`config.mk`:
```
export PLATFORM = ihp-sg13g2
export DESIGN_NAME = branch_ctrl
export DESIGN_NICKNAME = d
export VERILOG_FILES = /design/src/rtl/branch_ctrl.sv
export SDC_FILE = /design/constraint.sdc
export NUM_CORES = 1
export LEC_CHECK = 0
export BUFFER_PORTS_ARGS = -buffer_cell sg13g2_buf_4
export CORE_MARGIN = 18
export CORE_UTILIZATION = 47
export CTS_CLUSTER_SIZE = 6
export DETAILED_ROUTE_END_ITERATION = 8
export PLACE_DENSITY = 0.79
export SLEW_MARGIN = 20
export SYNTH_ARGS = -nofsm -noshare
export SYNTH_HDL_FRONTEND = slang
export SYNTH_SLANG_ARGS = --single-unit
```
`constraint.sdc`:
```
create_clock -name clk -period 1.5 [get_ports clk]
set_clock_uncertainty 0.15 [all_clocks]
set_input_delay 0.15 -clock clk [delete_from_list [all_inputs] [get_ports clk]]
set_output_delay 0.15 -clock clk [all_outputs]
set_load 0.01 [all_outputs]
```
`src/rtl/branch_ctrl.sv`:
```
// branch_ctrl: 2-bit counter branch predictor with EX-stage resolution, flush/redirect and statistics
module branch_ctrl #(
  parameter int IDX_W = 4,
  parameter int PC_W  = 32,
  parameter int CNT_W = 16
) (
  input  logic             clk,
  input  logic             rst,
  input  logic [PC_W-1:0]  if_pc,
  output logic             pred_taken,
  input  logic             ex_branch,
  input  logic             ex_stall,
  input  logic [PC_W-1:0]  ex_pc,
  input  logic [PC_W-1:0]  ex_target,
  input  logic             ex_pred_taken,
  input  logic             jump_taken,
  output logic             flush,
  output logic             redirect_valid,
  output logic [PC_W-1:0]  redirect_pc,
  output logic [CNT_W-1:0] branch_cnt,
  output logic [CNT_W-1:0] mispred_cnt
);
  localparam logic RUN    = 1'b0;
  localparam logic SHADOW = 1'b1;
  logic [1:0] tbl [2**IDX_W];
  logic state;
  logic resolve;
  logic mispredict;
  logic [IDX_W-1:0] ex_idx;
  logic [1:0] cur;
  logic [1:0] nxt;
  logic unused_pc;
  assign unused_pc = ^{if_pc[PC_W-1:IDX_W+2], if_pc[1:0], ex_pc[1:0]};
  assign ex_idx = ex_pc[IDX_W+1:2];
  assign pred_taken = tbl[if_pc[IDX_W+1:2]][1];
  always_comb begin
    resolve = ex_branch && !ex_stall && state == RUN && !rst;
    mispredict = resolve && (jump_taken != ex_pred_taken);
    flush = mispredict;
    redirect_valid = mispredict;
    redirect_pc = mispredict ? (jump_taken ? ex_target : ex_pc + PC_W'(4)) : '0;
    cur = tbl[ex_idx];
    nxt = jump_taken ? (cur == 2'b11 ? cur : cur + 2'b01) : (cur == 2'b00 ? cur : cur - 2'b01);
  end
  always_ff @(posedge clk or posedge rst) begin
    if (rst) begin
      for (int i = 0; i < 2**IDX_W; i++) tbl[i] <= 2'b01;
      state <= RUN;
      branch_cnt <= '0;
      mispred_cnt <= '0;
    end else begin
      state <= mispredict ? SHADOW : RUN;
      if (resolve) begin
        tbl[ex_idx] <= nxt;
        if (~&branch_cnt) branch_cnt <= branch_cnt + CNT_W'(1);
        if (mispredict && ~&mispred_cnt) mispred_cnt <= mispred_cnt + CNT_W'(1);
      end
    end
  end
endmodule

```
`ihp-sg13g2_excerpts/config.mk`:
```
# Some lines of ihp-sg13g2/config.mk
# The design's config.mk overrides what is set with ?=.
export DONT_USE_CELLS += \
sg13g2_lgcp_1 \
sg13g2_sighold \
sg13g2_slgcp_1 \
sg13g2_dfrbp_2
export IO_PLACER_V ?= Metal2
export IO_PLACER_H ?= Metal3
export MIN_ROUTING_LAYER    ?= Metal2
export MAX_ROUTING_LAYER    ?= Metal5
```
`ihp-sg13g2_excerpts/tech.lef`:
```
# Some lines of ihp-sg13g2/lef/sg13g2_tech.lef
LAYER Metal1
  TYPE ROUTING ;
  DIRECTION HORIZONTAL ;
  PITCH 0.42 ;
  WIDTH 0.16 ;
END Metal1
LAYER Metal2
  TYPE ROUTING ;
  DIRECTION VERTICAL ;
  PITCH 0.48 ;
  WIDTH 0.20 ;
END Metal2
LAYER Metal3
  TYPE ROUTING ;
  DIRECTION HORIZONTAL ;
  PITCH 0.42 ;
  WIDTH 0.20 ;
END Metal3
LAYER Metal4
  TYPE ROUTING ;
  DIRECTION VERTICAL ;
  PITCH 0.48 ;
  WIDTH 0.20 ;
END Metal4
LAYER Metal5
  TYPE ROUTING ;
  DIRECTION HORIZONTAL ;
  PITCH 0.42 ;
  WIDTH 0.20 ;
END Metal5
# Some lines of ihp-sg13g2/lef/sg13g2_stdcell.lef
SITE CoreSite
  CLASS CORE ;
  SIZE 0.48 BY 3.78 ;
END CoreSite
```
`ihp-sg13g2_excerpts/setRC.tcl`:
```
# Some lines of ihp-sg13g2/setRC.tcl
# kohm/um and pF/um, for estimates until the routed wires are extracted.
set_layer_rc -layer Metal2 -resistance 2.53519E-03 -capacitance 1.69121E-04
set_layer_rc -layer Metal3 -resistance 1.54329E-03 -capacitance 1.82832E-04
set_layer_rc -layer Metal4 -resistance 6.31424E-04 -capacitance 1.66454E-04
set_layer_rc -layer Metal5 -resistance 6.84051E-04 -capacitance 8.57431E-05
set_wire_rc -signal -resistance 2.07259E-03 -capacitance 1.73072E-04
set_wire_rc -clock -resistance 2.48603E-03 -capacitance 1.44812E-04
```
`ihp-sg13g2_excerpts/cells.lib`:
```
/* An excerpt, not the whole library; the values are those that the flow read. It holds, for a
   selection of cell families, the type with the most total area after synthesis of the first run.
   It also covers part of the worst setup path after layout of the first run. Delay tables are given
   for some arcs of that path, cut to the rows and columns near its slews and loads. Of an arc's
   conditions, only those that set its delay on the path are kept. Everything else is left out. */
/* ihp-sg13g2/lib/sg13g2_stdcell_typ_1p20V_25C.lib */
library (sg13g2_stdcell_typ_1p20V_25C) {
  delay_model : table_lookup;
  capacitive_load_unit (1,pf);
  leakage_power_unit : "1pW";
  time_unit : "1ns";
  voltage_unit : "1V";
  input_threshold_pct_fall : 50;
  input_threshold_pct_rise : 50;
  nom_temperature : 25;
  nom_voltage : 1.2;
  output_threshold_pct_fall : 50;
  output_threshold_pct_rise : 50;
  slew_lower_threshold_pct_fall : 20;
  slew_lower_threshold_pct_rise : 20;
  slew_upper_threshold_pct_fall : 80;
  slew_upper_threshold_pct_rise : 80;
  operating_conditions (sg13g2_stdcell_typ_1p20V_25C) {
    process : 1;
    temperature : 25;
    voltage : 1.2;
  }
  lu_table_template (TIMING_DELAY_7x7ds1) {
    variable_1 : input_net_transition;
    variable_2 : total_output_net_capacitance;
  }
  cell (sg13g2_a21oi_1) {
    area : 9.072;
    cell_leakage_power : 114.477;
    pin (Y) {
      direction : "output";
      function : "!((A1*A2)+B1)";
      max_capacitance : 0.3;
      timing () {
        related_pin : "B1";
        timing_sense : negative_unate;
        timing_type : combinational;
        when : "(A1 * !A2)";
        cell_rise (TIMING_DELAY_7x7ds1) {
          index_1 ("0.0186, 0.0966, 0.174");
          index_2 ("0.001, 0.0234, 0.039");
          values ( \
            "0.0442518, 0.177882, 0.26846", \
            "0.0714742, 0.213119, 0.303945", \
            "0.0880628, 0.246723, 0.338496" \
          );
        }
      }
    }
    pin (A1) {
      direction : "input";
      capacitance : 0.00301392;
    }
    pin (A2) {
      direction : "input";
      capacitance : 0.00304949;
    }
    pin (B1) {
      direction : "input";
      capacitance : 0.00287829;
    }
  }
  cell (sg13g2_buf_16) {
    area : 45.36;
    pin (X) {
      direction : "output";
      function : "A";
      max_capacitance : 4.8;
      timing () {
        related_pin : "A";
        timing_sense : positive_unate;
        timing_type : combinational;
        cell_rise (TIMING_DELAY_7x7ds1) {
          index_1 ("0.0186, 0.0966");
          index_2 ("0.001, 0.3744, 0.624");
          values ( \
            "0.0559696, 0.129942, 0.174003", \
            "0.09361, 0.168776, 0.212744" \
          );
        }
      }
    }
    pin (A) {
      direction : "input";
      capacitance : 0.0170499;
    }
  }
  cell (sg13g2_dfrbpq_1) {
    area : 48.9888;
    cell_leakage_power : 510.516;
    pin (Q) {
      direction : "output";
      function : "IQ";
      max_capacitance : 0.3;
      timing () {
        related_pin : "CLK";
        timing_sense : non_unate;
        timing_type : rising_edge;
        cell_fall (TIMING_DELAY_7x7ds1) {
          index_1 ("0.0186, 0.0966");
          index_2 ("0.001, 0.0234");
          values ( \
            "0.154285, 0.209118", \
            "0.191894, 0.246853" \
          );
        }
      }
    }
    pin (CLK) {
      direction : "input";
      capacitance : 0.00276968;
    }
    pin (D) {
      direction : "input";
      capacitance : 0.00141962;
    }
    pin (RESET_B) {
      direction : "input";
      capacitance : 0.00508666;
    }
    ff (IQ,IQN) {
      clear : "RESET_B'";
      clocked_on : "CLK";
      next_state : "D";
    }
  }
  cell (sg13g2_inv_2) {
    area : 7.2576;
    pin (Y) {
      direction : "output";
      function : "!(A)";
      max_capacitance : 0.6;
      timing () {
        related_pin : "A";
        timing_sense : negative_unate;
        timing_type : combinational;
        cell_rise (TIMING_DELAY_7x7ds1) {
          index_1 ("0.174, 0.3294");
          index_2 ("0.001, 0.0468");
          values ( \
            "0.0413265, 0.160105", \
            "0.0504743, 0.212087" \
          );
        }
      }
    }
    pin (A) {
      direction : "input";
      capacitance : 0.00567488;
    }
  }
  cell (sg13g2_mux2_1) {
    area : 18.144;
    cell_leakage_power : 246.339;
    pin (X) {
      direction : "output";
      function : "(!S*A0)+(S*A1)";
      max_capacitance : 0.3;
    }
    pin (A0) {
      direction : "input";
      capacitance : 0.00278055;
    }
    pin (A1) {
      direction : "input";
      capacitance : 0.00288461;
    }
    pin (S) {
      direction : "input";
      capacitance : 0.00505031;
    }
  }
  cell (sg13g2_nand2_1) {
    area : 7.2576;
    cell_leakage_power : 81.2456;
    pin (Y) {
      direction : "output";
      function : "!(A*B)";
      max_capacitance : 0.3;
    }
    pin (A) {
      direction : "input";
      capacitance : 0.00288593;
    }
    pin (B) {
      direction : "input";
      capacitance : 0.00297812;
    }
  }
  cell (sg13g2_nand3_1) {
    area : 9.072;
    pin (Y) {
      direction : "output";
      function : "!(A*B*C)";
      max_capacitance : 0.3;
      timing () {
        related_pin : "C";
        timing_sense : negative_unate;
        timing_type : combinational;
        cell_fall (TIMING_DELAY_7x7ds1) {
          index_1 ("0.0186, 0.0966");
          index_2 ("0.001, 0.0234, 0.039");
          values ( \
            "0.0571511, 0.192513, 0.285443", \
            "0.0828929, 0.223763, 0.317191" \
          );
        }
      }
    }
    pin (A) {
      direction : "input";
      capacitance : 0.00287977;
    }
    pin (B) {
      direction : "input";
      capacitance : 0.00300949;
    }
    pin (C) {
      direction : "input";
      capacitance : 0.00297917;
    }
  }
  cell (sg13g2_o21ai_1) {
    area : 9.072;
    pin (Y) {
      direction : "output";
      function : "!((A1+A2)*B1)";
      max_capacitance : 0.3;
      timing () {
        related_pin : "B1";
        timing_sense : negative_unate;
        timing_type : combinational;
        when : "(!A1 * A2)";
        cell_fall (TIMING_DELAY_7x7ds1) {
          index_1 ("0.0186, 0.0966, 0.174");
          index_2 ("0.001, 0.0234");
          values ( \
            "0.0305325, 0.125421", \
            "0.0513187, 0.164905", \
            "0.0623565, 0.198658" \
          );
        }
      }
    }
    pin (A1) {
      direction : "input";
      capacitance : 0.00337155;
    }
    pin (A2) {
      direction : "input";
      capacitance : 0.0033406;
    }
    pin (B1) {
      direction : "input";
      capacitance : 0.00320963;
    }
  }
  cell (sg13g2_xnor2_1) {
    area : 14.5152;
    cell_leakage_power : 194.767;
    pin (Y) {
      direction : "output";
      function : "!(A^B)";
      max_capacitance : 0.3;
    }
    pin (A) {
      direction : "input";
      capacitance : 0.00562179;
    }
    pin (B) {
      direction : "input";
      capacitance : 0.00508831;
    }
  }
}
```
* Word-level counts from Yosys, hierarchy flattened *
Index checks and enable logic that the tools add are counted.

operators by class
  add/sub/neg operators = 5
  shift-type cells = 0
  magnitude comparators = 3
  bitwise logic cells = 4
  multiply operators = 0
  reduce and logical (&&, ||, !) cells = 14
  equal/unequal tests = 2
  div/mod/pow operators = 0
  muxes and demuxes = 15

operators by type and width
  cell                                                         number
  2-to-1 mux 32 bit                                            2
  adder 16 x 1 -> 16 bit (second input constant)               2
  adder 32 x 3 -> 32 bit (second input constant)               1
  bitwise mux 32 bit                                           1
  AND reduction 16 bit                                         2
  binary-select mux 2 bit (select 4 bit)                       2
  2-to-1 mux 2 bit                                             8
  greater-or-equal comparator 5 bit (second input constant)    2
  inverter 4 -> 5 bit                                          2
  demux 2 bit (select 4 bit)                                   1
  logical AND 1 bit                                            6
  less-than comparator 5 x 1 -> 1 bit (second input constant)  1
  AND reduction 2 bit                                          2
  zero test 1 bit                                              3
  adder 2 x 1 -> 2 bit (second input constant)                 1
  == test 2 bit (second input constant)                        1
  zero test 2 bit                                              1
  inverter 1 bit                                               2
  subtractor 2 x 1 -> 2 bit (second input constant)            1
  2-to-1 mux 1 bit                                             1
  != test 1 bit                                                1

word-level totals
  memory bits (writable) = 0
  flip-flop bits (word level) = 65
  logic and storage cells = 62
  memories = 0
  bits in latches = 0
  bits in read-only memories = 0
  bits of input ports = 102
  output and inout bits = 67

* Longest topological paths before layout *
Gate-level depths: netlist of the first run.

  depth after elaboration = 8
  gate-level depth with buffers = 10
  gate-level depth less buffers = 7

* Worst setup path before layout of the first run *
No wires, ideal clock.

  path kind = input -> output
  start = in ex_pc[2]
  end = out redirect_pc[24]
  cell stages on the path = 10
  required time = 1200 ps
  path buffers = 4
  slack = -56 ps
  data arrival time = 1256 ps
  path through = buf_4 and4_1 buf_8 and4_1 buf_8 and2_1 buf_4 nand4_1 xor2_1 a21oi_1

on the way
  cells in the longest elaborated chain, start to end = 3

ends and longest elaborated chain
  element                         line  RTL
  from (decl)                     13    input logic [PC_W-1:0] ex_pc,
  adder 32 x 3 -> 32 bit          41    redirect_pc = mispredict ? (jump_taken ? ex_target : ex_pc + PC_W'(4)) : '0;
  2-to-1 mux 32 bit (2 in a row)  41
  to (decl)                       19    output logic [PC_W-1:0] redirect_pc,

Every way passes these cells.

* Worst setup path after layout of the first run *
  start = reg state
  end = out redirect_pc[27]

on the way
  cells in the longest elaborated chain, start to end = 5

ends and longest elaborated chain
  element                         line  RTL
  from (decl)                     26    logic state;
  from (signal assigned)          52    state <= mispredict ? SHADOW : RUN;
  inverter 1 bit                  37    resolve = ex_branch && !ex_stall && state == RUN && !rst;
  logical AND 1 bit (2 in a row)  37
  logical AND 1 bit               38    mispredict = resolve && (jump_taken != ex_pred_taken);
  2-to-1 mux 32 bit               41

Every way passes these cells.

* The excerpt's cells in the synthesized netlist of the first run *
cells by type
  library cell                   number  area of all instances (um2)
  dfrbpq_1                       65      3184.3
  mux2_1                         39      707.6
  xnor2_1                        29      420.9
  a21oi_1                        38      344.7
  nand2_1                        35      254.0
  nand3_1                        24      217.7
  o21ai_1                        20      181.4
  buf_16                         1       45.4
  types not in the excerpt (22)  178     2220.8
  total                          429     7576.9

* Slew, load and delay along the final worst setup path of the first run *
Loads are pin plus wire capacitance. Wire resistance can move a delay away from a plain table lookup.

launch
  path kind = register -> output
  launch clock arrival = 0.3248 ns

arc by arc
  library cell  timing arc  edge in and out  wire delay to the input (ns)  input transition (ns)  fanout  output load (pF)  cell delay (ns)
  dfrbpq_1      CLK->Q      rise->fall       0.0000                        0.0312                 1       0.0075            0.1762
  nor2_2        B->Y        fall->rise       0.0001                        0.0321                 2       0.0072            0.0540
  nand3_1       C->Y        rise->fall       0.0000                        0.0480                 3       0.0168            0.1634
  inv_2         A->Y        fall->rise       0.0002                        0.1764                 2       0.0129            0.0725
  buf_8         A->X        rise->rise       0.0001                        0.0578                 5       0.0662            0.0999
  buf_16        A->X        rise->rise       0.0016                        0.0458                 8       0.0362            0.0760
  o21ai_1       B1->Y       rise->fall       0.0005                        0.0238                 1       0.0043            0.0462
  a21oi_1       B1->Y       fall->rise       0.0000                        0.0504                 1       0.0086            0.1016
  buf_4         A->X        rise->rise       0.0001                        0.0975                 1       0.0154            0.1248

end of the path
  data arrival time = 1.2422 ns
  required time = 1.2000 ns
  slack = -0.0422 ns

==> results of run 1 <==
==> path summary, 6_finish.rpt <==
| kind | startpoint | to | slack, ns | depth (start not counted) |
|---|---|---|---|---|
| setup reg to reg | state$_DFF_PP0_ | branch_cnt[12]$_DFFE_PP0P_ | 0.04 | 9 |
| setup / recovery | state$_DFF_PP0_ | redirect_pc[27] | -0.04 | 8 |
| min in group asynchronous | rst | branch_cnt[13]$_DFFE_PP0P_ | 0.34 | 3 |
| hold / removal | rst | state$_DFF_PP0_ | 0.12 | 6 |
| max in group asynchronous | rst | tbl[5]$_DFFE_PP0P_ | 0.46 | 5 |
| hold reg to reg | mispred_cnt[13]$_DFFE_PP0P_ | mispred_cnt[13]$_DFFE_PP0P_ | 0.15 | 1 |
==> area by class of cell <==
type / count / area [um^2] / area share
multi-input combinational: 322 / 4120 / 0.371
timing repair buffer: 233 / 3240 / 0.292
inverter: 14 / 79.8 / 0.00719
clock inverter: 15 / 81.6 / 0.00736
clock buffer: 17 / 392 / 0.0353
sequential: 65 / 3190 / 0.288
==> sequential cells by signal, summed over array words and instances, names as in the netlist <==
name         flops
branch_cnt      16
mispred_cnt     16
state            1
tbl             32
==> cell families after synthesis <==
kind of cell	after synthesis	synth area share
xor+xnor	56	0.107
simple gates	155	0.183
mux	52	0.159
flops	65	0.420
compound gates	59	0.0711
buf+inv	42	0.0596
==> cell usage in the layout, fill, tap and decap left out, types with 27 or more instances in the layout <==
| cell | instances |
|---|---|
| buf_4 | 132 |
| buf_1 | 63 |
| dfrbpq_1 | 60 |
| buf_8 | 39 |
| mux2_1 | 37 |
| a21oi_1 | 32 |
| nand2_1 | 32 |
| xnor2_1 | 29 |
| inv_1 | 27 |
| xor2_1 | 27 |
==> where the power goes <==
group / internal [uW] / switching, uW / total [uW]
sequential: 2730 / 174 / 2910
combinational: 600 / 384 / 984
clock: 832 / 520 / 1350
==> per-layer routing <==
layer | vias to the layer above | wire, um
Metal1 | 2029 | -
Metal2 | 1835 | 9620
Metal3 | 79 | 8910
Metal4 | 0 | 379
Metal5 | - | 0
==> metrics by stage <==
| step | std cells | area (um^2) | hold WS (ns) | setup slack, ns |
|---|---|---|---|---|
| 6_report | 666 | 11100 | 0.118 | -0.0422 |
| 5_1_grt | 666 | 11100 | 0.113 | -0.142 |
| 4_1_cts | 665 | 10700 | 0.0925 | -0.0623 |
| 3_5_place_dp | 611 | 9880 | 0.134 | -0.108 |
| 3_3_place_gp | 611 | 9880 | 0.131 | -0.0770 |
| 2_1_floorplan | 429 | 7590 | 0.141 | 0.00106 |
==> critical path, cell delays in order (launching register included) <==
cell	delay, ns
dfrbpq_1	0.18
nor2_2	0.05
nand3_1	0.16
inv_2	0.07
buf_8	0.10
buf_16	0.08
o21ai_1	0.05
a21oi_1	0.10
buf_4	0.12
==> repair_timing <==
action,in CTS,in global routing
resized for setup,25,55
endpoints found under the hold margin,2,0
hold buffers,1,0
cloned,0,0
setup buffers,21,10
pin swaps,9,26
endpoints found under the setup margin,33,73
==> results.sh, run 1 <==
export IMPL_cts_tree="built"
export IMPL_dp_hpwl_um=15000
export IMPL_drv_fanout=1
export IMPL_ir_drop_v=0.00747
export IMPL_clockBufferDepth=2
export IMPL_cp_start_kind="flop"
export IMPL_yosysWarnings=1
export IMPL_antenna_left=0
export IMPL_yosys_top_cells_count="dfrbpq_1, mux2_1, a21oi_1"
export IMPL_synth_area_leaders="dfrbpq_1, mux2_1, mux4_1"
export IMPL_drtIter0Drc=236
export IMPL_critPathRequiredTime_ns=1.20
export IMPL_wirelength_um=18900
export IMPL_wl_per_cell_um=28.4
export IMPL_finalCritPeriodShare=1.03
export IMPL_grt_metal2_usage=0.224
export IMPL_fin_tns_setup_ns=-0.316
export IMPL_cts_num_sinks=65
export IMPL_port_buffers=140
export IMPL_outcome="complete, but fails checks"
export IMPL_fin_ws_ns=-0.0422
export IMPL_first_global_vias=4124
export IMPL_violations="fanout limit, setup timing"
export IMPL_synth_area_mm2=0.00758
export IMPL_fill_cells=673
export IMPL_layout_min_cycle_time_ns=1.54
export IMPL_route_vias_total=3943
export IMPL_drc=0
export IMPL_fmax_mhz=648
export IMPL_drive_above_1_share=0.350
export IMPL_cts_buffers=17
export IMPL_rsz0062_at_grt="yes"
export IMPL_nWellTaps=0
export IMPL_maxCapViolCount=0
export IMPL_groute_usage_overall=0.0927
export IMPL_critPathMaxFanout=8
export IMPL_insertion_delay_ns=0.33
export IMPL_h_tree_depth=4
export IMPL_fin_util=0.702
export IMPL_crit_arrival_ns=1.24
export IMPL_synth_net_count=531
export IMPL_via_per_inst=5.92
export IMPL_clk_pin_slew_worst_paths_ns=0.03
export IMPL_antenna_found_initial=0
export IMPL_io_pins=169
export IMPL_critPathCaptureType="output port"
export IMPL_timing_slew_headroom=0.882
export IMPL_die_w_um=163
export IMPL_hold_viol=0
export IMPL_ys_flop_type="dfrbpq_1"
export IMPL_start_util=0.479
export IMPL_syn_avg_cell_area_um2=17.7
export IMPL_total_power_uw=5240
export IMPL_synth_cells=429
export IMPL_path_class="reg2out"
export IMPL_min_path_type="in2reg"
export IMPL_setup_violations=19
export IMPL_gp_congestion=0.512
export IMPL_syn2layout_area_growth_pct=46.5
export IMPL_std_cell_rows=33
export IMPL_p_leak_uw=0.408
export IMPL_ys_seq_elements=65
export IMPL_grt_first_pass_wirelength_um=28000
export IMPL_yosys_area_top_type="dfrbpq_1"
export IMPL_grtUsagemetal4=0.00103
export IMPL_cts_root_buf="buf_4"
export IMPL_first_pass_iters=4
export IMPL_grt_overflow=0
export IMPL_diodes=0
export IMPL_die_h_um=163
export IMPL_die_area_mm2=0.0266
export IMPL_synth_most_common_cell="dfrbpq_1"
export IMPL_top_usage_layer="Metal2"
export IMPL_core_area_mm2=0.0158
export IMPL_worst_pin_slew_ns=0.296
export IMPL_finalMaxSlewViolations=0
export IMPL_synth_cell_types=30
export IMPL_grt_max_degree=17
export IMPL_ys_seq_area_frac=0.420
export IMPL_powerDensity_mw_per_mm2=473
export IMPL_synth_top_cell_area_share=0.420
export IMPL_layout_nets=755
export IMPL_metal3_usage=0.153
No activity file was read; power rests on OpenSTA's default activity.
==> run 2: changes to the inputs <==
- CORE_MARGIN: 18 -> 22
==> results.sh, run 2 (synthesized netlist as in run 1, its figures left out) <==
export IMPL_drive_above_1_share=0.331
export IMPL_layout_min_cycle_time_ns=1.60
export IMPL_r2r_cells=11
export IMPL_cts_root_buf="buf_4"
export IMPL_h_tree_depth=4
export IMPL_critPathCaptureType="output port"
export IMPL_die_w_um=171
export IMPL_antenna_left=0
export IMPL_grt_first_pass_wirelength_um=28900
export IMPL_worst_path_largest_cell_delay_ns=0.23
export IMPL_start_util=0.479
export IMPL_p_switching_uw=1060
export IMPL_fill_cells=704
export IMPL_worst_pin_slew_ns=0.318
export IMPL_power_share_combinational=0.183
export IMPL_outcome="complete, but fails checks"
export IMPL_timing_slew_headroom=0.873
export IMPL_finalMaxSlewViolations=0
export IMPL_p_seq_frac=0.557
export IMPL_port_buffers=140
export IMPL_clockBufferDepth=2
export IMPL_grt_max_degree=17
export IMPL_die_h_um=171
export IMPL_cp_start_kind="input port"
export IMPL_finalCritPeriodShare=1.07
export IMPL_nWellTaps=0
export IMPL_seq_area_mm2=0.00318
export IMPL_powerDensity_mw_per_mm2=468
export IMPL_drtIter0Drc=153
export IMPL_syn2layout_area_growth_pct=46.4
export IMPL_drv_fanout=1
export IMPL_setup_violations=21
export IMPL_cts_buffers=17
export IMPL_antenna_found_initial=0
export IMPL_wl_metal3_um=9260
export IMPL_clk_pin_slew_worst_paths_ns=0.03
export IMPL_multi_input_area_mm2=0.00407
export IMPL_swShare=0.205
export IMPL_place_ws_ns=-0.112
export IMPL_fin_ws_ns=-0.101
export IMPL_diodes=0
export IMPL_mostFrequentLayoutCells="buf_4, buf_1, dfrbpq_1"
export IMPL_hold_depth=5
export IMPL_hold_ws_ns=0.101
export IMPL_wirelength_metal2_um=9940
export IMPL_dp_hpwl_um=15900
export IMPL_ir_drop_v=0.00826
export IMPL_pwr_share_clk=0.260
export IMPL_path_class="in2out"
export IMPL_crit_chain="buf_16 -> and4_1 -> and4_2 -> buf_8 -> nand4_1 -> buf_2 -> buf_1 -> xnor2_1 -> a21oi_1 -> buf_4"
export IMPL_cts_tree="built"
export IMPL_layout_commonest_cell="buf_4"
export IMPL_groute_usage_overall=0.0882
export IMPL_fmax_mhz=625
export IMPL_wirelength_um=19600
export IMPL_crit_arrival_ns=1.30
export IMPL_intPower_uw=4130
export IMPL_drc=0
export IMPL_layout_nets=771
export IMPL_hold_viol=0
export IMPL_cp_slowest_cell="and4_2"
export IMPL_std_cell_rows=33
export IMPL_wl_per_cell_um=28.7
export IMPL_route_vias_total=4004
export IMPL_cts_num_sinks=65
export IMPL_largest_reg_flops=32
export IMPL_first_pass_iters=4
export IMPL_reg2reg_slack_ns=0.08
export IMPL_via_per_inst=5.87
export IMPL_gp_congestion=0.625
export IMPL_core_area_mm2=0.0158
export IMPL_min_path_type="in2reg"
export IMPL_rsz0062_at_grt="yes"
export IMPL_reg_top3="tbl (32), branch_cnt (16), mispred_cnt (16)"
export IMPL_first_global_vias=4096
export IMPL_insertion_delay_ns=0.33
export IMPL_die_area_mm2=0.0292
export IMPL_regMostFlops="tbl"
export IMPL_p_leak_uw=0.400
export IMPL_maxCapViolCount=0
export IMPL_violations="fanout limit, setup timing"
export IMPL_io_pins=169
export IMPL_critPathRequiredTime_ns=1.20
export IMPL_grt_overflow=0
export IMPL_critPathMaxFanout=4
export IMPL_wl_metal4_um=403
[run 2: cell types whose count changed in the layout (fill, tap and decap cells not counted), sizes merged]
cell / change
buf: +16
[run 2: repair_timing]
item,CTS,global route
gates resized for setup,29,34
pin swaps,15,16
setup endpoints to repair,33,48
hold endpoints to repair,3,0
setup buffers,15,12
hold buffers,1,0
[run 2: power by group through the flow]
| stage | Combinational, uW | Clock, uW | Sequential (uW) |
|---|---|---|---|
| global placement | 863 | 0 | 2910 |
| floorplan | 466 | 0 | 2890 |
| CTS | 930 | 1380 | 2900 |
| finish | 952 | 1350 | 2890 |
| global route | 1020 | 1440 | 2920 |
| detailed placement | 899 | 0 | 2920 |
[run 2: metrics by stage]
stage | setup TNS (ns) | area [um^2] | util | instances | power, uW
after floorplan | 0 | 7590 | - | 429 | 3350
after global placement | -1.81 | 10000 | 0.633 | 628 | 3770
after detailed placement | -3.83 | 10000 | 0.633 | 628 | 3820
after CTS | -0.534 | 10800 | 0.685 | 676 | 5200
after global routing | -3.85 | 11100 | 0.702 | 682 | 5380
final | -1.32 | 11100 | 0.702 | 682 | 5200
[run 2: routing by layer]
| layer | up-vias | GRT usage | share of wire |
|---|---|---|---|
| Metal4 | 0 | 0 | 0.021 |
| Metal1 | 2059 | - | - |
| Metal3 | 89 | 0.144 | 0.47 |
| Metal5 | - | 0 | 0 |
| Metal2 | 1856 | 0.217 | 0.51 |
[run 2: cell type report]
cell class | instances | share of cell area
Clock inverter | 15 | 0.00736
Multi-Input combinational cell | 322 | 0.367
Clock buffer | 17 | 0.0353
Inverter | 14 | 0.00818
Timing Repair Buffer | 249 | 0.295
Sequential cell | 65 | 0.287
[run 2: path summary, 6_finish.rpt]
kind                                            start                           to
setup / recovery                             ex_pc[4]              redirect_pc[28]
hold / removal                               ex_stall    branch_cnt[0]$_DFFE_PP0P_
setup reg to reg                      state$_DFF_PP0_   mispred_cnt[9]$_DFFE_PP0P_
hold reg to reg            mispred_cnt[4]$_DFFE_PP0P_   mispred_cnt[4]$_DFFE_PP0P_
max in group asynchronous                         rst          tbl[27]$_DFFE_PP0P_
min in group asynchronous                         rst  mispred_cnt[13]$_DFFE_PP0P_
[run 2: critical path, delay by kind of cell]
kind	cells	cell delay, ns
buffers and inverters	5	0.47
AOI/OAI and AO/OA	1	0.10
xor gates and xnor gates	1	0.10
and+or+nand+nor	3	0.48
==> run 3: changes to the inputs <==
- CORE_UTILIZATION: 47 -> 48
- CTS_BUF_LIST: unset -> sg13g2_buf_8
- HOLD_SLACK_MARGIN: unset -> 0.15
- PLACE_DENSITY: 0.79 -> 0.8
==> results.sh, run 3 (synthesized netlist as in run 1, its figures left out) <==
export IMPL_layout_commonest_cell="buf_4"
export IMPL_start_util=0.485
export IMPL_dp_hpwl_um=15200
export IMPL_antenna_left=0
export IMPL_clockBufferDepth=2
export IMPL_syn2layout_area_growth_pct=45.5
export IMPL_insertion_delay_ns=0.22
export IMPL_reg_top3="tbl (32), branch_cnt (16), mispred_cnt (16)"
export IMPL_rsz0062_at_grt="yes"
export IMPL_fin_ws_ns=-0.0550
export IMPL_regMostFlops="tbl"
export IMPL_critPathCaptureType="output port"
export IMPL_drv_fanout=1
export IMPL_outcome="complete, but fails checks"
export IMPL_first_pass_iters=4
export IMPL_cp_start_kind="input port"
export IMPL_diodes=0
export IMPL_fmax_mhz=643
export IMPL_gp_congestion=0.623
export IMPL_maxCapViolCount=0
export IMPL_drtIter0Drc=176
export IMPL_dp_cells=623
export IMPL_critPathMaxFanout=4
export IMPL_drive_above_1_share=0.327
export IMPL_critPathRequiredTime_ns=1.20
export IMPL_clk_pin_slew_worst_paths_ns=0.03
export IMPL_first_global_vias=4044
export IMPL_wirelength_um=19100
export IMPL_port_buffers=140
export IMPL_core_area_mm2=0.0156
export IMPL_cts_root_buf="buf_8"
export IMPL_grt_overflow=0
export IMPL_finalCritPeriodShare=1.04
export IMPL_nWellTaps=0
export IMPL_path_class="in2out"
export IMPL_die_w_um=170
export IMPL_wirelength_metal2_um=9870
export IMPL_grt_max_degree=17
export IMPL_wl_metal3_um=8860
export IMPL_violations="fanout limit, setup timing"
export IMPL_finalMaxSlewViolations=0
export IMPL_cts_tree="built"
export IMPL_cts_num_sinks=65
export IMPL_min_path_type="reg2reg"
export IMPL_std_cell_rows=33
export IMPL_die_h_um=170
export IMPL_layout_nets=774
export IMPL_finalNonFillerCells=685
export IMPL_worst_pin_slew_ns=0.310
export IMPL_powerDensity_mw_per_mm2=473
export IMPL_h_tree_depth=4
export IMPL_via_per_inst=5.84
export IMPL_wl_per_cell_um=27.9
export IMPL_crit_arrival_ns=1.26
export IMPL_layout_min_cycle_time_ns=1.56
export IMPL_hold_viol=0
export IMPL_ir_drop_v=0.0105
export IMPL_largest_reg_flops=32
export IMPL_top_layer="Metal4"
export IMPL_io_pins=169
export IMPL_fill_cells=708
export IMPL_wl_metal4_um=402
export IMPL_timing_slew_headroom=0.877
export IMPL_hold_ws_ns=0.146
export IMPL_drc=0
export IMPL_setup_violations=9
export IMPL_route_vias_total=3997
export IMPL_antenna_found_initial=0
export IMPL_cts_buffers=17
export IMPL_groute_usage_overall=0.0849
export IMPL_grt_first_pass_wirelength_um=27800
export IMPL_mostFrequentLayoutCells="buf_4, buf_1, dfrbpq_1"
export IMPL_p_leak_uw=0.387
export IMPL_die_area_mm2=0.0288
## run 3: final cells by class
class	count	area, um^2	share of cell area
Multi-Input combinational cell	322	4070	0.369
Timing Repair Buffer	252	3210	0.291
Sequential cell	65	3180	0.289
Clock buffer	17	401	0.0364
Clock inverter	15	81.6	0.00741
Inverter	14	79.8	0.00724
## run 3: per-stage QoR
step / setup slack [ns] / TNS, ns / power (uW) / util / cell area (um^2)
after floorplan: 0.00106 / 0 / 3350 / - / 7590
after global placement: -0.0797 / -2.40 / 3780 / 0.639 / 9990
after detailed placement: -0.115 / -3.67 / 3820 / 0.639 / 9990
after CTS: -0.0374 / -0.164 / 5210 / 0.687 / 10700
after global routing: -0.132 / -1.50 / 5390 / 0.705 / 11000
final: -0.0550 / -0.295 / 5220 / 0.705 / 11000
## run 3: repair_timing
item                                    CTS  global route
resized for setup                        16            30
endpoints found under the hold margin     7             0
hold buffers                              4             0
pin swaps                                13            27
setup buffers                            12            16
endpoints found under the setup margin   26            44
## run 3: layer usage
| layer | global-route usage | vias to the layer above |
|---|---|---|
| Metal1 | - | 2065 |
| Metal3 | 0.139 | 67 |
| Metal4 | 0 | 0 |
| Metal2 | 0.209 | 1865 |
| Metal5 | 0 | - |
## run 3: path summary, 6_finish.rpt
kind	from	endpoint	slack [ns]	cells after the start
worst max-delay path	ex_pc[2]	redirect_pc[28]	-0.06	10
min in group asynchronous	rst	tbl[16]$_DFFE_PP1P_	0.43	3
worst min-delay path	mispred_cnt[13]$_DFFE_PP0P_	mispred_cnt[13]$_DFFE_PP0P_	0.15	1
worst max register to register	state$_DFF_PP0_	mispred_cnt[3]$_DFFE_PP0P_	-0.01	11
worst min register to register	mispred_cnt[13]$_DFFE_PP0P_	mispred_cnt[13]$_DFFE_PP0P_	0.15	1
max in group asynchronous	rst	mispred_cnt[10]$_DFFE_PP0P_	0.32	5
## run 3: worst max-delay path, cell delays in order
cell and delay [ns]:
buf_16 0.05, and4_1 0.17, and4_2 0.22, buf_2 0.10, nand4_1 0.08, buf_2 0.12, buf_1 0.07, xnor2_1 0.09
a21oi_1 0.09, buf_4 0.11
## run 3: report_power, final
group	internal [uW]	total, uW	switching (uW)
Combinational	575	953	378
Sequential	2730	2900	170
Clock	853	1360	509
Total	4160	5220	1060
